### src/rtl/ws2812_rx_decoder_if.sv
// Pixel-stream bundle between a WS2812 receive decoder and its consumer.
// The decoder side is the master: it samples din and drives the pixel/frame outputs.
interface ws2812_rx_decoder_if #(
  parameter int IDX_W = 3
) ();
  logic             din;
  logic [23:0]      pix_data;
  logic [IDX_W-1:0] pix_idx;
  logic             pix_valid;
  logic             frame_done;
  logic             err;
  logic             busy;

  modport master (
    input  din,
    output pix_data, pix_idx, pix_valid, frame_done, err, busy
  );

  modport slave (
    output din,
    input  pix_data, pix_idx, pix_valid, frame_done, err, busy
  );
endinterface

### src/rtl/ws2812_rx_decoder.sv
// WS2812 single-wire receiver: classifies high-pulse widths into bits, packs
// 24-bit GRB words and reports pixel, latch (frame) and protocol-error events.
module ws2812_rx_decoder #(
  parameter int NUM_LEDS     = 8,
  parameter int BIT_THRESH   = 30,
  parameter int MIN_HIGH     = 5,
  parameter int MAX_HIGH     = 60,
  parameter int RESET_CYCLES = 2500
) (
  input  logic                 clk,
  input  logic                 rst,
  ws2812_rx_decoder_if.master  bus
);

  localparam int IDX_W = (NUM_LEDS > 1) ? $clog2(NUM_LEDS) : 1;
  localparam int CW    = $clog2(RESET_CYCLES + 1);

  typedef enum logic [1:0] {SYNC, IDLE, HIGH, LOW} state_t;

  state_t           state;
  logic             s1, s2, s3;
  logic [CW-1:0]    hcnt;
  logic [CW-1:0]    lcnt;
  logic [4:0]       bitcnt;
  logic [15:0]      pixcnt;
  logic [23:0]      sreg;
  logic             pend;
  logic [IDX_W-1:0] pend_idx;
  logic             rise, fall;

  assign rise = s2 & ~s3;
  assign fall = ~s2 & s3;

  always_ff @(posedge clk) begin
    if (rst) begin
      // NOTE: every register here, synchronizer included, is cleared in reset and
      // updated with <= only, so all branches see the same pre-edge values.
      s1             <= 1'b0;
      s2             <= 1'b0;
      s3             <= 1'b0;
      state          <= SYNC;
      hcnt           <= '0;
      lcnt           <= '0;
      bitcnt         <= '0;
      pixcnt         <= '0;
      sreg           <= '0;
      pend           <= 1'b0;
      pend_idx       <= '0;
      bus.pix_data   <= '0;
      bus.pix_idx    <= '0;
      bus.pix_valid  <= 1'b0;
      bus.frame_done <= 1'b0;
      bus.err        <= 1'b0;
      bus.busy       <= 1'b0;
    end else begin
      {s3, s2, s1}   <= {s2, s1, bus.din};
      bus.frame_done <= 1'b0;
      bus.err        <= 1'b0;
      bus.pix_valid  <= pend;
      pend           <= 1'b0;
      // Completed pixel is published one cycle after the closing fall.
      if (pend) begin
        bus.pix_data <= sreg;
        bus.pix_idx  <= pend_idx;
      end

      case (state)
        SYNC: begin
          if (s2) begin
            lcnt <= '0;
          end else if (lcnt == CW'(RESET_CYCLES - 1)) begin
            lcnt  <= '0;
            state <= IDLE;
          end else begin
            lcnt <= lcnt + CW'(1);
          end
        end

        IDLE: begin
          bitcnt <= '0;
          pixcnt <= '0;
          if (rise) begin
            hcnt     <= CW'(1);
            bus.busy <= 1'b1;
            state    <= HIGH;
          end
        end

        HIGH: begin
          if (fall) begin
            if (hcnt < CW'(MIN_HIGH)) begin
              // The fall sample is already the first low of the re-sync gap.
              bus.err  <= 1'b1;
              bus.busy <= 1'b0;
              lcnt     <= CW'(1);
              state    <= SYNC;
            end else begin
              sreg  <= {sreg[22:0], (hcnt >= CW'(BIT_THRESH))};
              lcnt  <= CW'(1);
              state <= LOW;
              if (bitcnt == 5'd23) begin
                bitcnt <= '0;
                if (pixcnt < 16'(NUM_LEDS)) begin
                  pend     <= 1'b1;
                  pend_idx <= pixcnt[IDX_W-1:0];
                end else begin
                  bus.err <= 1'b1;
                end
                if (pixcnt != '1) pixcnt <= pixcnt + 16'd1;
              end else begin
                bitcnt <= bitcnt + 5'd1;
              end
            end
          end else if (hcnt == CW'(MAX_HIGH - 1)) begin
            bus.err  <= 1'b1;
            bus.busy <= 1'b0;
            lcnt     <= '0;
            state    <= SYNC;
          end else begin
            hcnt <= hcnt + CW'(1);
          end
        end

        LOW: begin
          if (rise) begin
            hcnt  <= CW'(1);
            state <= HIGH;
          end else if (lcnt == CW'(RESET_CYCLES - 1)) begin
            if (bitcnt != '0)       bus.err        <= 1'b1;
            else if (pixcnt != '0)  bus.frame_done <= 1'b1;
            bus.busy <= 1'b0;
            state    <= IDLE;
          end else begin
            lcnt <= lcnt + CW'(1);
          end
        end

        default: state <= SYNC;
      endcase
    end
  end

endmodule
### src/flat_wrapper.sv
// flat-port wrapper written by rule: the top's interface ports become plain ports
module ws2812_rx_decoder_flat 
#(
  parameter int NUM_LEDS     = 8,
  parameter int BIT_THRESH   = 30,
  parameter int MIN_HIGH     = 5,
  parameter int MAX_HIGH     = 60,
  parameter int RESET_CYCLES = 2500
)
  (clk, rst, bus_din, bus_pix_data, bus_pix_idx, bus_pix_valid, bus_frame_done, bus_err, bus_busy);
  ws2812_rx_decoder_if bus_i ();
  input  logic clk;
  input  logic rst;
  input wire logic [$bits(bus_i.din)-1:0] bus_din;
  output wire logic [$bits(bus_i.pix_data)-1:0] bus_pix_data;
  output wire logic [$bits(bus_i.pix_idx)-1:0] bus_pix_idx;
  output wire logic [$bits(bus_i.pix_valid)-1:0] bus_pix_valid;
  output wire logic [$bits(bus_i.frame_done)-1:0] bus_frame_done;
  output wire logic [$bits(bus_i.err)-1:0] bus_err;
  output wire logic [$bits(bus_i.busy)-1:0] bus_busy;
  assign bus_i.din = bus_din;
  assign bus_pix_data = bus_i.pix_data;
  assign bus_pix_idx = bus_i.pix_idx;
  assign bus_pix_valid = bus_i.pix_valid;
  assign bus_frame_done = bus_i.frame_done;
  assign bus_err = bus_i.err;
  assign bus_busy = bus_i.busy;
  ws2812_rx_decoder #(.NUM_LEDS(NUM_LEDS), .BIT_THRESH(BIT_THRESH), .MIN_HIGH(MIN_HIGH), .MAX_HIGH(MAX_HIGH), .RESET_CYCLES(RESET_CYCLES)) u_core (.clk(clk), .rst(rst), .bus(bus_i));
endmodule
### config.mk
export PLATFORM = ihp-sg13g2
export DESIGN_NAME = ws2812_rx_decoder_flat
export DESIGN_NICKNAME = d
export VERILOG_FILES = /design/src/rtl/ws2812_rx_decoder_if.sv /design/src/rtl/ws2812_rx_decoder.sv /design/src/flat_wrapper.sv
export SDC_FILE = /design/constraint.sdc
export NUM_CORES = 1
export LEC_CHECK = 0
export ABC_AREA = 1
export BUFFER_PORTS_ARGS = -buffer_cell sg13g2_buf_2
export CORE_ASPECT_RATIO = 1.2
export CORE_UTILIZATION = 25
export DETAILED_ROUTE_END_ITERATION = 10
export GPL_TIMING_DRIVEN = 0
export PLACE_DENSITY = 0.51
export SLEW_MARGIN = 20
export SYNTH_ARGS = -nofsm -noshare
export SYNTH_HDL_FRONTEND = slang
export SYNTH_SLANG_ARGS = --single-unit
### constraint.sdc
create_clock -name clk -period 1.5 [get_ports clk]
set_clock_uncertainty 0.05 [all_clocks]
set_input_delay 0.45 -clock clk [delete_from_list [all_inputs] [get_ports clk]]
set_output_delay 0.45 -clock clk [all_outputs]
set_load 0.01 [all_outputs]
==> impl_results.md, run 1 <==
* Run status: complete, but fails checks
* Failing checks: fanout limit, setup timing
* Die Ht at 248 um
* Crit-path max FO at 8
* GRT Metal4 Usage at less than 1%
* DRC at 0
* Worst path max stage delay at ~190 ps
* Ordered list of cells on the worst path: nand2_2 > nor3_2 > nand4_1 > buf_2 > nor3_2 > nand4_1 > nor3_2 > nand3_1 > buf_4 > nand2_2 > inv_4 > buf_16 > buf_16 > nor2_2 > nor2_2
* Maximum clock path buffer count at 2
* Count of port buffers added during placement at 32
* Number of rows created at floorplan at 56
* Core outline area at roughly 0.037 mm2
* Layer with the highest usage: Metal2
* Number of register bits inferred by synthesis at roughly 110
* Via count of the first global-routing pass at ~4600
* Critical path data required time at between 1500 and 2000 ps
* Horizontal extent of the die at about 210 um
* Overflow after GRT at 0
* 1st-pass router iterations at 4
* Area enclosed by the die boundary at roughly 0.053 mm2
* Layout Area Growth over Synthesis at 37.9%
* All-Layer GR Usage at between 4 and 5%
* Hold buffer count at CTS at 0
* HPWL after DPL at around 13 mm
* Max-cap check violation count at 0
* Category of the worst setup path launch point: flop
* CP Buf/Inv Count at 5
* Tapcells at 0
* Clk slew on worst S/H paths at ~30 ps
* Metal3 routing resource usage after global routing at between 6 and 7%
* Fraction of Metal2 tracks used by global routing at ~13%
* GPL Wtd Cong at about 0.44
* CTS tree: built
* Number of inserted diodes at 0
* Max VDD drop at ~0.0066 V
* Worst setup path category: reg2reg
* Total area of multi-input combinational cells at 0.00359 mm2
* Tightest Pin Transition at roughly 240 ps
* Max Clock Freq at 614 MHz
* Final Net Count at ~860
* Unrepaired setup endpoints after global routing: yes
* Final non-filler cell area at 0.0131 mm2
* Gate Count Post-Synth at 610
* Setup violations, final at 17
* Synth area leader: dfrbpq_1
* Filler cell count in the final layout at between 2000 and 2500
* Antenna violations before repair at 0
* Share of cells above drive strength 1 at 21.3%
* Power per Cell Area at around 500 mW/mm2
* Antenna Nets Post-Route at 0
* Final hold violations at 0
* WP data arrival at approximately 1800 ps
* Non-Filler Instances at between 800 and 900
* Max-fanout violation count at 1
* First-pass GRT wire length at about 29 mm
* YS warnings at 1
* Source-to-sink clock delay at the later pin of the worst-skew pair at ~300 ps
* Total number of clock tree sinks at around 110
* Clock root buffer: buf_8
* Post-layout total power at roughly 6.6 mW
* Crit share post-route at 108%
* Synth Flop Type: dfrbpq_1
* Ratio of routed vias to standard cells at between 5 and 6
* Total placed cells including tap cells at 778
* Total negative slack at -1510 ps
* Largest net degree at the start of global routing at 17
* Depth of the CTS H-tree at 4
* Class of the worst hold path: reg2reg
* CP Capture Type: flop
* Cell at the slowest stage of the critical path: dfrbpq_2
* Register area at between 0.005 and 0.006 mm2
* Mean instance size in the synthesized netlist at approximately 16 um2
* Final wirelength at about 19 mm
* Instance area at placement at roughly 0.011 mm2
* Leakage power at 1590 nW
* Top post-synthesis cells by area: dfrbpq_1 (56%), a21oi_1 (8.0%), o21ai_1 (6.1%), nor2_1 (5.0%), inv_1 (4.9%)
* Minimum period implied by the final worst setup slack at between 1500 and 2000 ps
* TritonCTS Buffers at 17
* Final Slew Violations at 0
* Initial Utilization at 25.3%
* Via count at roughly 4600
* CP delay by family, top: simple AND/OR/NAND/NOR gates
* Detailed-route wire length per cell at 21.3 um
* Number of DRC violations after detailed-routing iteration 0 at ~180
* Crit path top cell by count: nor3_2
* Portion of the post-synthesis area used by sequential elements at roughly 56%
* Boundary pin count at 34
* Final setup slack of the worst path at -127 ps
* Worst max-slew margin expressed relative to the limit at between 90 and 100%
* Fraction of post-synthesis cell area in the top cell type by area at 56.4%
* Area of the mapped netlist at roughly 0.0095 mm2
* Post-synthesis cell type count at 27
[flip-flops by register name, summed over array words and instances (netlist names), 2 cells and up]
| register | cells |
|---|---|
| u_core.hcnt | 12 |
| u_core.lcnt | 12 |
| u_core.bus.pix_data | 24 |
| u_core.pend_idx | 3 |
| u_core.bitcnt | 5 |
| u_core.state | 2 |
| u_core.bus.pix_idx | 3 |
| u_core.pixcnt | 16 |
| u_core.sreg | 24 |
[report_power, final]
part,internal [mW],total [mW],switching (mW)
Sequential,3.94,3.95,0.00492
Combinational,0.0281,0.118,0.0896
Clock,1.69,2.58,0.887
[cells in the final DEF (no fill, tap or decap), types with 27 or more instances in the layout]
master    instances
tiehi           109
a21oi_1          76
nand3_1          34
buf_2            45
buf_1            86
nor2_1           50
inv_1            73
o21ai_1          64
buf_16           27
nand2_1          37
dfrbpq_1         99
[final cells by class]
| class | count | area share (%) |
|---|---|---|
| Buffer | 25 | 2.72 |
| Multi-Input combinational cell | 383 | 27.5 |
| Clock buffer | 29 | 6.41 |
| Clock inverter | 3 | 0.125 |
| Inverter | 89 | 4.14 |
| Timing Repair Buffer | 127 | 12.0 |
| Sequential cell | 109 | 41.0 |
| Tie cell | 109 | 6.06 |
[cell families (layout without fill, tap and decap cells)]
| logic type | Yosys count | in the layout | synth area share, % |
|---|---|---|---|
| xor+xnor | 2 | 2 | 0.307 |
| flops | 109 | 109 | 56.4 |
| buf+inv | 117 | 273 | 7.99 |
| simple gates | 232 | 232 | 20.8 |
| compound gates | 149 | 149 | 14.4 |
| other cells | 1 | 109 | 0.0766 |
[repair_timing]
action | in CTS | in global routing
resized for setup | 111 | 56
pin swaps | 25 | 36
setup buffers | 55 | 31
endpoints found under the setup margin | 91 | 93
[routing by layer]
| metal | vias up | wire [um] | share of wire, % |
|---|---|---|---|
| Metal1 | 2508 | - | - |
| Metal2 | 2038 | 11000 | 59 |
| Metal3 | 51 | 7400 | 40 |
| Metal4 | 2 | 270 | 1.4 |
| Metal5 | - | 6 | 0.032 |
[cell usage after synthesis, types with 3 or more instances]
master      n
a21oi_1    83
buf_1      22
buf_2       3
dfrbpq_1  109
inv_1      85
inv_2       3
nand2_1    50
nand2b_1    8
nand3_1    34
nand4_1     8
nor2_1     65
nor2_2     11
nor2b_1    12
nor3_1     30
nor3_2      3
nor4_1      6
o21ai_1    64
[through the flow]
step / utilization, % / worst slack, ps / hold WS [ps]
floorplan: - / -88.5 / 196
global placement: 28.1 / -580 / 198
detailed placement: 28.7 / -944 / 201
CTS: 33.8 / -193 / 226
global route: 34.8 / -249 / 230
finish: 34.8 / -127 / 212
[path summary, 6_finish.rpt]
check	startpoint	endpoint	slack (ps)	cells after the start
setup reg to reg	u_core.pixcnt[1]	u_core.pixcnt[10]	-130	15
hold reg to reg	u_core.s1	u_core.s2	210	1
setup / recovery	u_core.pixcnt[1]	u_core.pixcnt[10]	-130	15
hold / removal	u_core.s1	u_core.s2	210	1
Note: power is estimated with default switching activity, not from simulation.
==> inputs of run 2 (changes only) <==
- CAP_MARGIN: unset -> 20
- CELL_PAD_IN_SITES_DETAIL_PLACEMENT: unset -> 1
- CELL_PAD_IN_SITES_GLOBAL_PLACEMENT: unset -> 1
- PLACE_DENSITY: 0.51 -> 0.58
==> run 2 against run 1 <==
Net effect:
- the flow still finishes with violations (fanout limit, setup timing)
- power about the same
- critical endpoint is now u_core.pixcnt[2]
- via count decreased by 1.3%
- worst setup slack got worse by 50 ps
- highest routed layer is now Metal4
==> impl_results.md, run 2 (synthesis gave the netlist of run 1 again) <==
* Tightest Pin Transition at around 230 ps
* Clock root buffer: buf_8
* Worst R2R Path Depth at 14
* Depth of the CTS H-tree at 4
* Antenna violations before repair at 0
* Tapcells at 0
* Overflow after GRT at 0
* CP Capture Type: flop
* Number of inserted diodes at 0
* All-Layer GR Usage at 5.09%
* Maximum clock path buffer count at 2
* Failing checks: fanout limit, setup timing
* Power per Cell Area at 498 mW/mm2
* HPWL after DPL at about 14 mm
* Register-to-register setup slack at -180 ps
* Max Clock Freq at approximately 600 MHz
* Most frequent standard cell in the layout excluding fill and tap cells: tiehi
* GPL Wtd Cong at approximately 0.44
* Worst max-slew margin expressed relative to the limit at 90.6%
* Source-to-sink clock delay at the later pin of the worst-skew pair at approximately 300 ps
* Antenna Nets Post-Route at 0
* Final Slew Violations at 0
* Leakage power at approximately 1500 nW
* Core outline area at 0.0375 mm2
* Die Ht at roughly 250 um
* Via count of the first global-routing pass at 4830
* Clk pwr share at ~39%
* Minimum period implied by the final worst setup slack at between 1500 and 2000 ps
* Largest net degree at the start of global routing at 17
* Final Net Count at roughly 880
* Switching Share at 14.7%
* Net switching power at just under 1 mW
* Post-layout total power at 6.64 mW
* Class of the worst hold path: reg2reg
* Commonest cells after routing, fill and taps aside: tiehi (109), dfrbpq_1 (102), buf_1 (93)
* Layout Area Growth over Synthesis at 40.9%
* Area enclosed by the die boundary at 0.0528 mm2
* Total number of clock tree sinks at 109
* DRC at 0
* TritonCTS Buffers at 17
* Crit share post-route at 112%
* Unrepaired setup endpoints after global routing: yes
* First-pass GRT wire length at approximately 31 mm
* Cell-internal power at about 5.7 mW
* Via count at ~4500
* Ratio of routed vias to standard cells at approximately 5.1
* Post-Place Setup Slack at -1010 ps
* Count of port buffers added during placement at 32
* Crit-path max FO at 8
* Hold buffer count at CTS at 0
* Detailed-route wire length per cell at about 23 um
* 1st-pass router iterations at 4
* Worst Setup SP: u_core.pixcnt[2]
* Critical path data required time at between 1500 and 2000 ps
* Max-fanout violation count at 1
* Worst setup path category: reg2reg
* Sequential power share at about three fifths
* Initial Utilization at roughly a quarter
* Total negative slack at -4080 ps
* Final hold violations at 0
* Number of DRC violations after detailed-routing iteration 0 at about 130
* Worst flop-to-flop path endpoint: u_core.pixcnt[2]
* Max-cap check violation count at 0
* Number of rows created at floorplan at between 50 and 60
* Biggest regs: u_core.bus.pix_data (24), u_core.sreg (24), u_core.pixcnt (16)
* Max VDD drop at 0.0104 V
* Share of cells above drive strength 1 at between 20% and 30%
* R2R Path Start: u_core.pixcnt[2]
* Final wirelength at 20.2 mm
* Horizontal extent of the die at around 210 um
* Category of the worst setup path launch point: flop
* Final setup slack of the worst path at -178 ps
* Run status: complete, but fails checks
* Worst setup path endpoint: u_core.pixcnt[2]
* WP data arrival at around 1800 ps
* Boundary pin count at 34
* Clk slew on worst S/H paths at ~30 ps
* Setup violations, final at 50
* CTS tree: built
* Combinational group share of total power at 1.8%
==> run 2: changes by cell type in the layout (fill, tap and decap cells not counted), sizes merged <==
cell / delta
buf: +11
==> run 2: worst max-delay path: stages (launching register included) <==
cell and delay [ps]:
dfrbpq_2 210, inv_4 40, nor3_2 140, nand4_1 180, nor3_2 120, nand4_1 170, nor3_2 130, nand3_1 100
buf_4 110, nand2_2 50, inv_4 40, buf_16 70, buf_16 70, nor2_2 60, nor2_2 40
==> run 2: power by group through the flow <==
stage                     Clock, mW  Sequential, mW  Combinational (mW)
after floorplan                   0            3.98              0.0716
after global placement            0            3.98              0.0967
after detailed placement          0            3.98               0.103
after CTS                      2.65            3.94               0.110
after global routing           2.76            3.94               0.140
final                          2.57            3.95               0.121
==> run 2: area by class of cell <==
cell class              count  area, um2
flip-flops and latches    109       5350
repair buffers            137       1670
clock inverters             3       16.3
plain buffers              26        357
clock buffers              29        836
fillers                  2715      24200
tie cells                 109        791
inverters                  89        564
multi-input cells         383       3740
==> run 2: worst min path at each step <==
| stage | start | to | slack [ps] | cells past startpoint |
|---|---|---|---|---|
| finish | u_core.s1 | u_core.s2 | 210 | 1 |
| global route | u_core.s1 | u_core.s2 | 210 | 1 |
| CTS | u_core.s1 | u_core.s2 | 210 | 1 |
| detailed placement | u_core.s1 | u_core.s2 | 210 | 1 |
| global placement | u_core.s1 | u_core.s2 | 200 | 1 |
| floorplan | u_core.s1 | u_core.s2 | 200 | 1 |
==> run 2: repair_timing <==
item                                    CTS  global route
pin swaps                                30            36
gates resized for setup                  78           124
setup buffers                            65            30
endpoints found under the setup margin   81            96
==> run 2: routing by layer <==
layer   up-vias  part of all wire [%]  GRT usage, %  wire length [um]
Metal5        -                     0             0                 0
Metal4        0                  0.44             0                89
Metal3       24                    38          7.26              7760
Metal2     1986                    61          13.8             12300
Metal1     2530                     -             -                 -
==> run 2: through the flow <==
step / hold WS, ps / std cells / utilization, % / instance area, um2
after CTS: 215 / 868 / 33.2 / 12400
after floorplan: 196 / 718 / - / 10300
after global placement: 200 / 750 / 28.1 / 10500
final: 212 / 885 / 35.6 / 13300
after global routing: 215 / 885 / 35.6 / 13300
after detailed placement: 206 / 778 / 28.7 / 10700
==> inputs of run 3 (changes only) <==
- CORE_ASPECT_RATIO: 1.2 -> unset
==> run 3 against run 2 <==
Net effect:
- the flow still finishes with violations (fanout limit, setup timing)
- die area fell by 0.11%
- core utilization rose by 0.76 points
- clock power rose by 2%
- global-route usage rose by 0.33 points
- largest cell class unchanged
- largest power group unchanged
- combinational power fell by 4%
- sequential power barely moved
- cell count rose by 4.4%
- sequential share of layout area fell by 0.73 points
- worst setup slack got worse by 13 ps
- wire length rose by 4.3%
- clock-buffer cell count did not move
==> impl_results.md, run 3 (synthesis gave the netlist of run 1 again) <==
* Clock root buffer: buf_8
* Area enclosed by the die boundary at ~0.053 mm2
* Clk slew on worst S/H paths at approximately 30 ps
* Die Ht at 230 um
* Instance area at placement at between 0.01 and 0.015 mm2
* Initial Utilization at 25.3%
* Layout Area Growth over Synthesis at 43.5%
* Number of rows created at floorplan at 51
* Number of inserted diodes at 0
* Boundary pin count at 34
* TritonCTS Buffers at 17
* Fraction of Metal2 tracks used by global routing at around an eighth
* Minimum period implied by the final worst setup slack at 1690 ps
* Via count at ~4700
* Share of cells above drive strength 1 at 22.8%
* Total number of clock tree sinks at between 100 and 150
* Max-cap check violation count at 0
* Filler cell count in the final layout at around 2700
* Antenna Nets Post-Route at 0
* Max VDD drop at 0.00746 V
* Total negative slack at -6020 ps
* DRC at 0
* Metal3 routing resource usage after global routing at 8.76%
* Count of port buffers added during placement at 32
* Via count of the first global-routing pass at between 5000 and 6000
* Final wirelength at ~21 mm
* Setup violations, final at 63
* All-Layer GR Usage at under 10%
* Run status: complete, but fails checks
* Layer with the highest usage: Metal2
* Critical path data required time at 1630 ps
* Final setup slack of the worst path at -191 ps
* Tapcells at 0
* Worst setup path category: reg2reg
* Crit share post-route at 113%
* Final non-filler cell area at between 0.01 and 0.015 mm2
* Commonest cells after routing, fill and taps aside: buf_1 (129), tiehi (109), dfrbpq_1 (102)
* Worst hold slack across all endpoints at approximately 210 ps
* Overflow after GRT at 0
* Post-Place Setup Slack at -888 ps
* GPL Wtd Cong at about 0.44
* GRT Metal4 Usage at less than 1%
* Final Slew Violations at 0
* Power per Cell Area at 491 mW/mm2
* Max-fanout violation count at 1
* Biggest regs: u_core.bus.pix_data (24), u_core.sreg (24), u_core.pixcnt (16)
* Final Net Count at 914
* Register-to-register setup slack at -190 ps
* CTS tree: built
* Failing checks: fanout limit, setup timing
* Ratio of routed vias to standard cells at between 5 and 6
* Category of the worst setup path launch point: flop
* Tightest Pin Transition at 275 ps
* Horizontal extent of the die at 230 um
* First-pass GRT wire length at roughly 33 mm
* Core outline area at between 0.03 and 0.04 mm2
* Worst max-slew margin expressed relative to the limit at between 80% and 90%
* Max Clock Freq at a little under 600 MHz
* 1st-pass router iterations at 4
* Class of the worst hold path: reg2reg
* Number of DRC violations after detailed-routing iteration 0 at roughly 130
* Most frequent standard cell in the layout excluding fill and tap cells: buf_1
* Largest net degree at the start of global routing at 17
* Depth of the CTS H-tree at 4
* CP Capture Type: flop
* Unrepaired setup endpoints after global routing: yes
* Register area at between 0.005 and 0.006 mm2
* Final hold violations at 0
* Total area of multi-input combinational cells at 0.00370 mm2
* Leakage power at 1480 nW
* HPWL after DPL at between 10 and 15 mm
* Maximum clock path buffer count at 2
* Detailed-route wire length per cell at around 23 um
* Crit-path max FO at 8
* WP data arrival at about 1800 ps
* Antenna violations before repair at 0
* Source-to-sink clock delay at the later pin of the worst-skew pair at a little over 300 ps
-- run 3: changes by cell type in the layout (fill, tap and decap cells not counted), sizes merged --
cell / delta
buf: +39
-- run 3: power by group --
part	internal, mW	switching [mW]	total, mW
Combinational	0.0253	0.0907	0.116
Clock	1.69	0.911	2.61
Sequential	3.94	0.00430	3.95
-- run 3: area by class of cell --
cell class	count	share of cell area (%)
multi-input cells	383	27.2
clock buffers	29	6.16
inverters	89	4.07
clock inverters	3	0.120
flip-flops and latches	109	39.4
tie cells	109	5.82
plain buffers	27	3.06
repair buffers	175	14.1
-- run 3: path summary, 6_finish.rpt --
path                    startpoint                end  cells after the start
setup / recovery  u_core.pixcnt[2]  u_core.pixcnt[10]                     15
hold / removal           u_core.s1          u_core.s2                      1
setup reg to reg  u_core.pixcnt[2]  u_core.pixcnt[10]                     15
hold reg to reg          u_core.s1          u_core.s2                      1
-- run 3: critical path, cell delays in order, from the launching register on --
cell and delay, ps:
dfrbpq_2 210, inv_4 40, nor3_2 100, buf_2 100, nand4_1 130, nor3_2 110
nand4_1 180, nor3_2 120, nand3_1 100, buf_4 100, nand2_2 50, inv_4 40
buf_16 70, buf_16 70, nor2_2 50, nor2_2 40
-- run 3: layer usage --
layer   wire length, um  up-vias
Metal3             9020       41
Metal2            11800     2086
Metal5                0        -
Metal1                -     2608
Metal4              244        0
-- run 3: what timing repair did --
item,in CTS,in global routing
setup buffers,104,43
hold buffers,0,0
gates resized for setup,93,96
pin swaps,33,38
hold endpoints to repair,0,0
endpoints found under the setup margin,78,89
-- run 3: stage by stage --
stage / utilization (%) / total power [mW] / cells
final: 36.3 / 6.67 / 924
after global routing: 36.3 / 6.87 / 924
after CTS: 34.1 / 6.72 / 898
after detailed placement: 28.8 / 4.09 / 778
after global placement: 28.2 / 4.08 / 750
after floorplan: - / 4.05 / 718
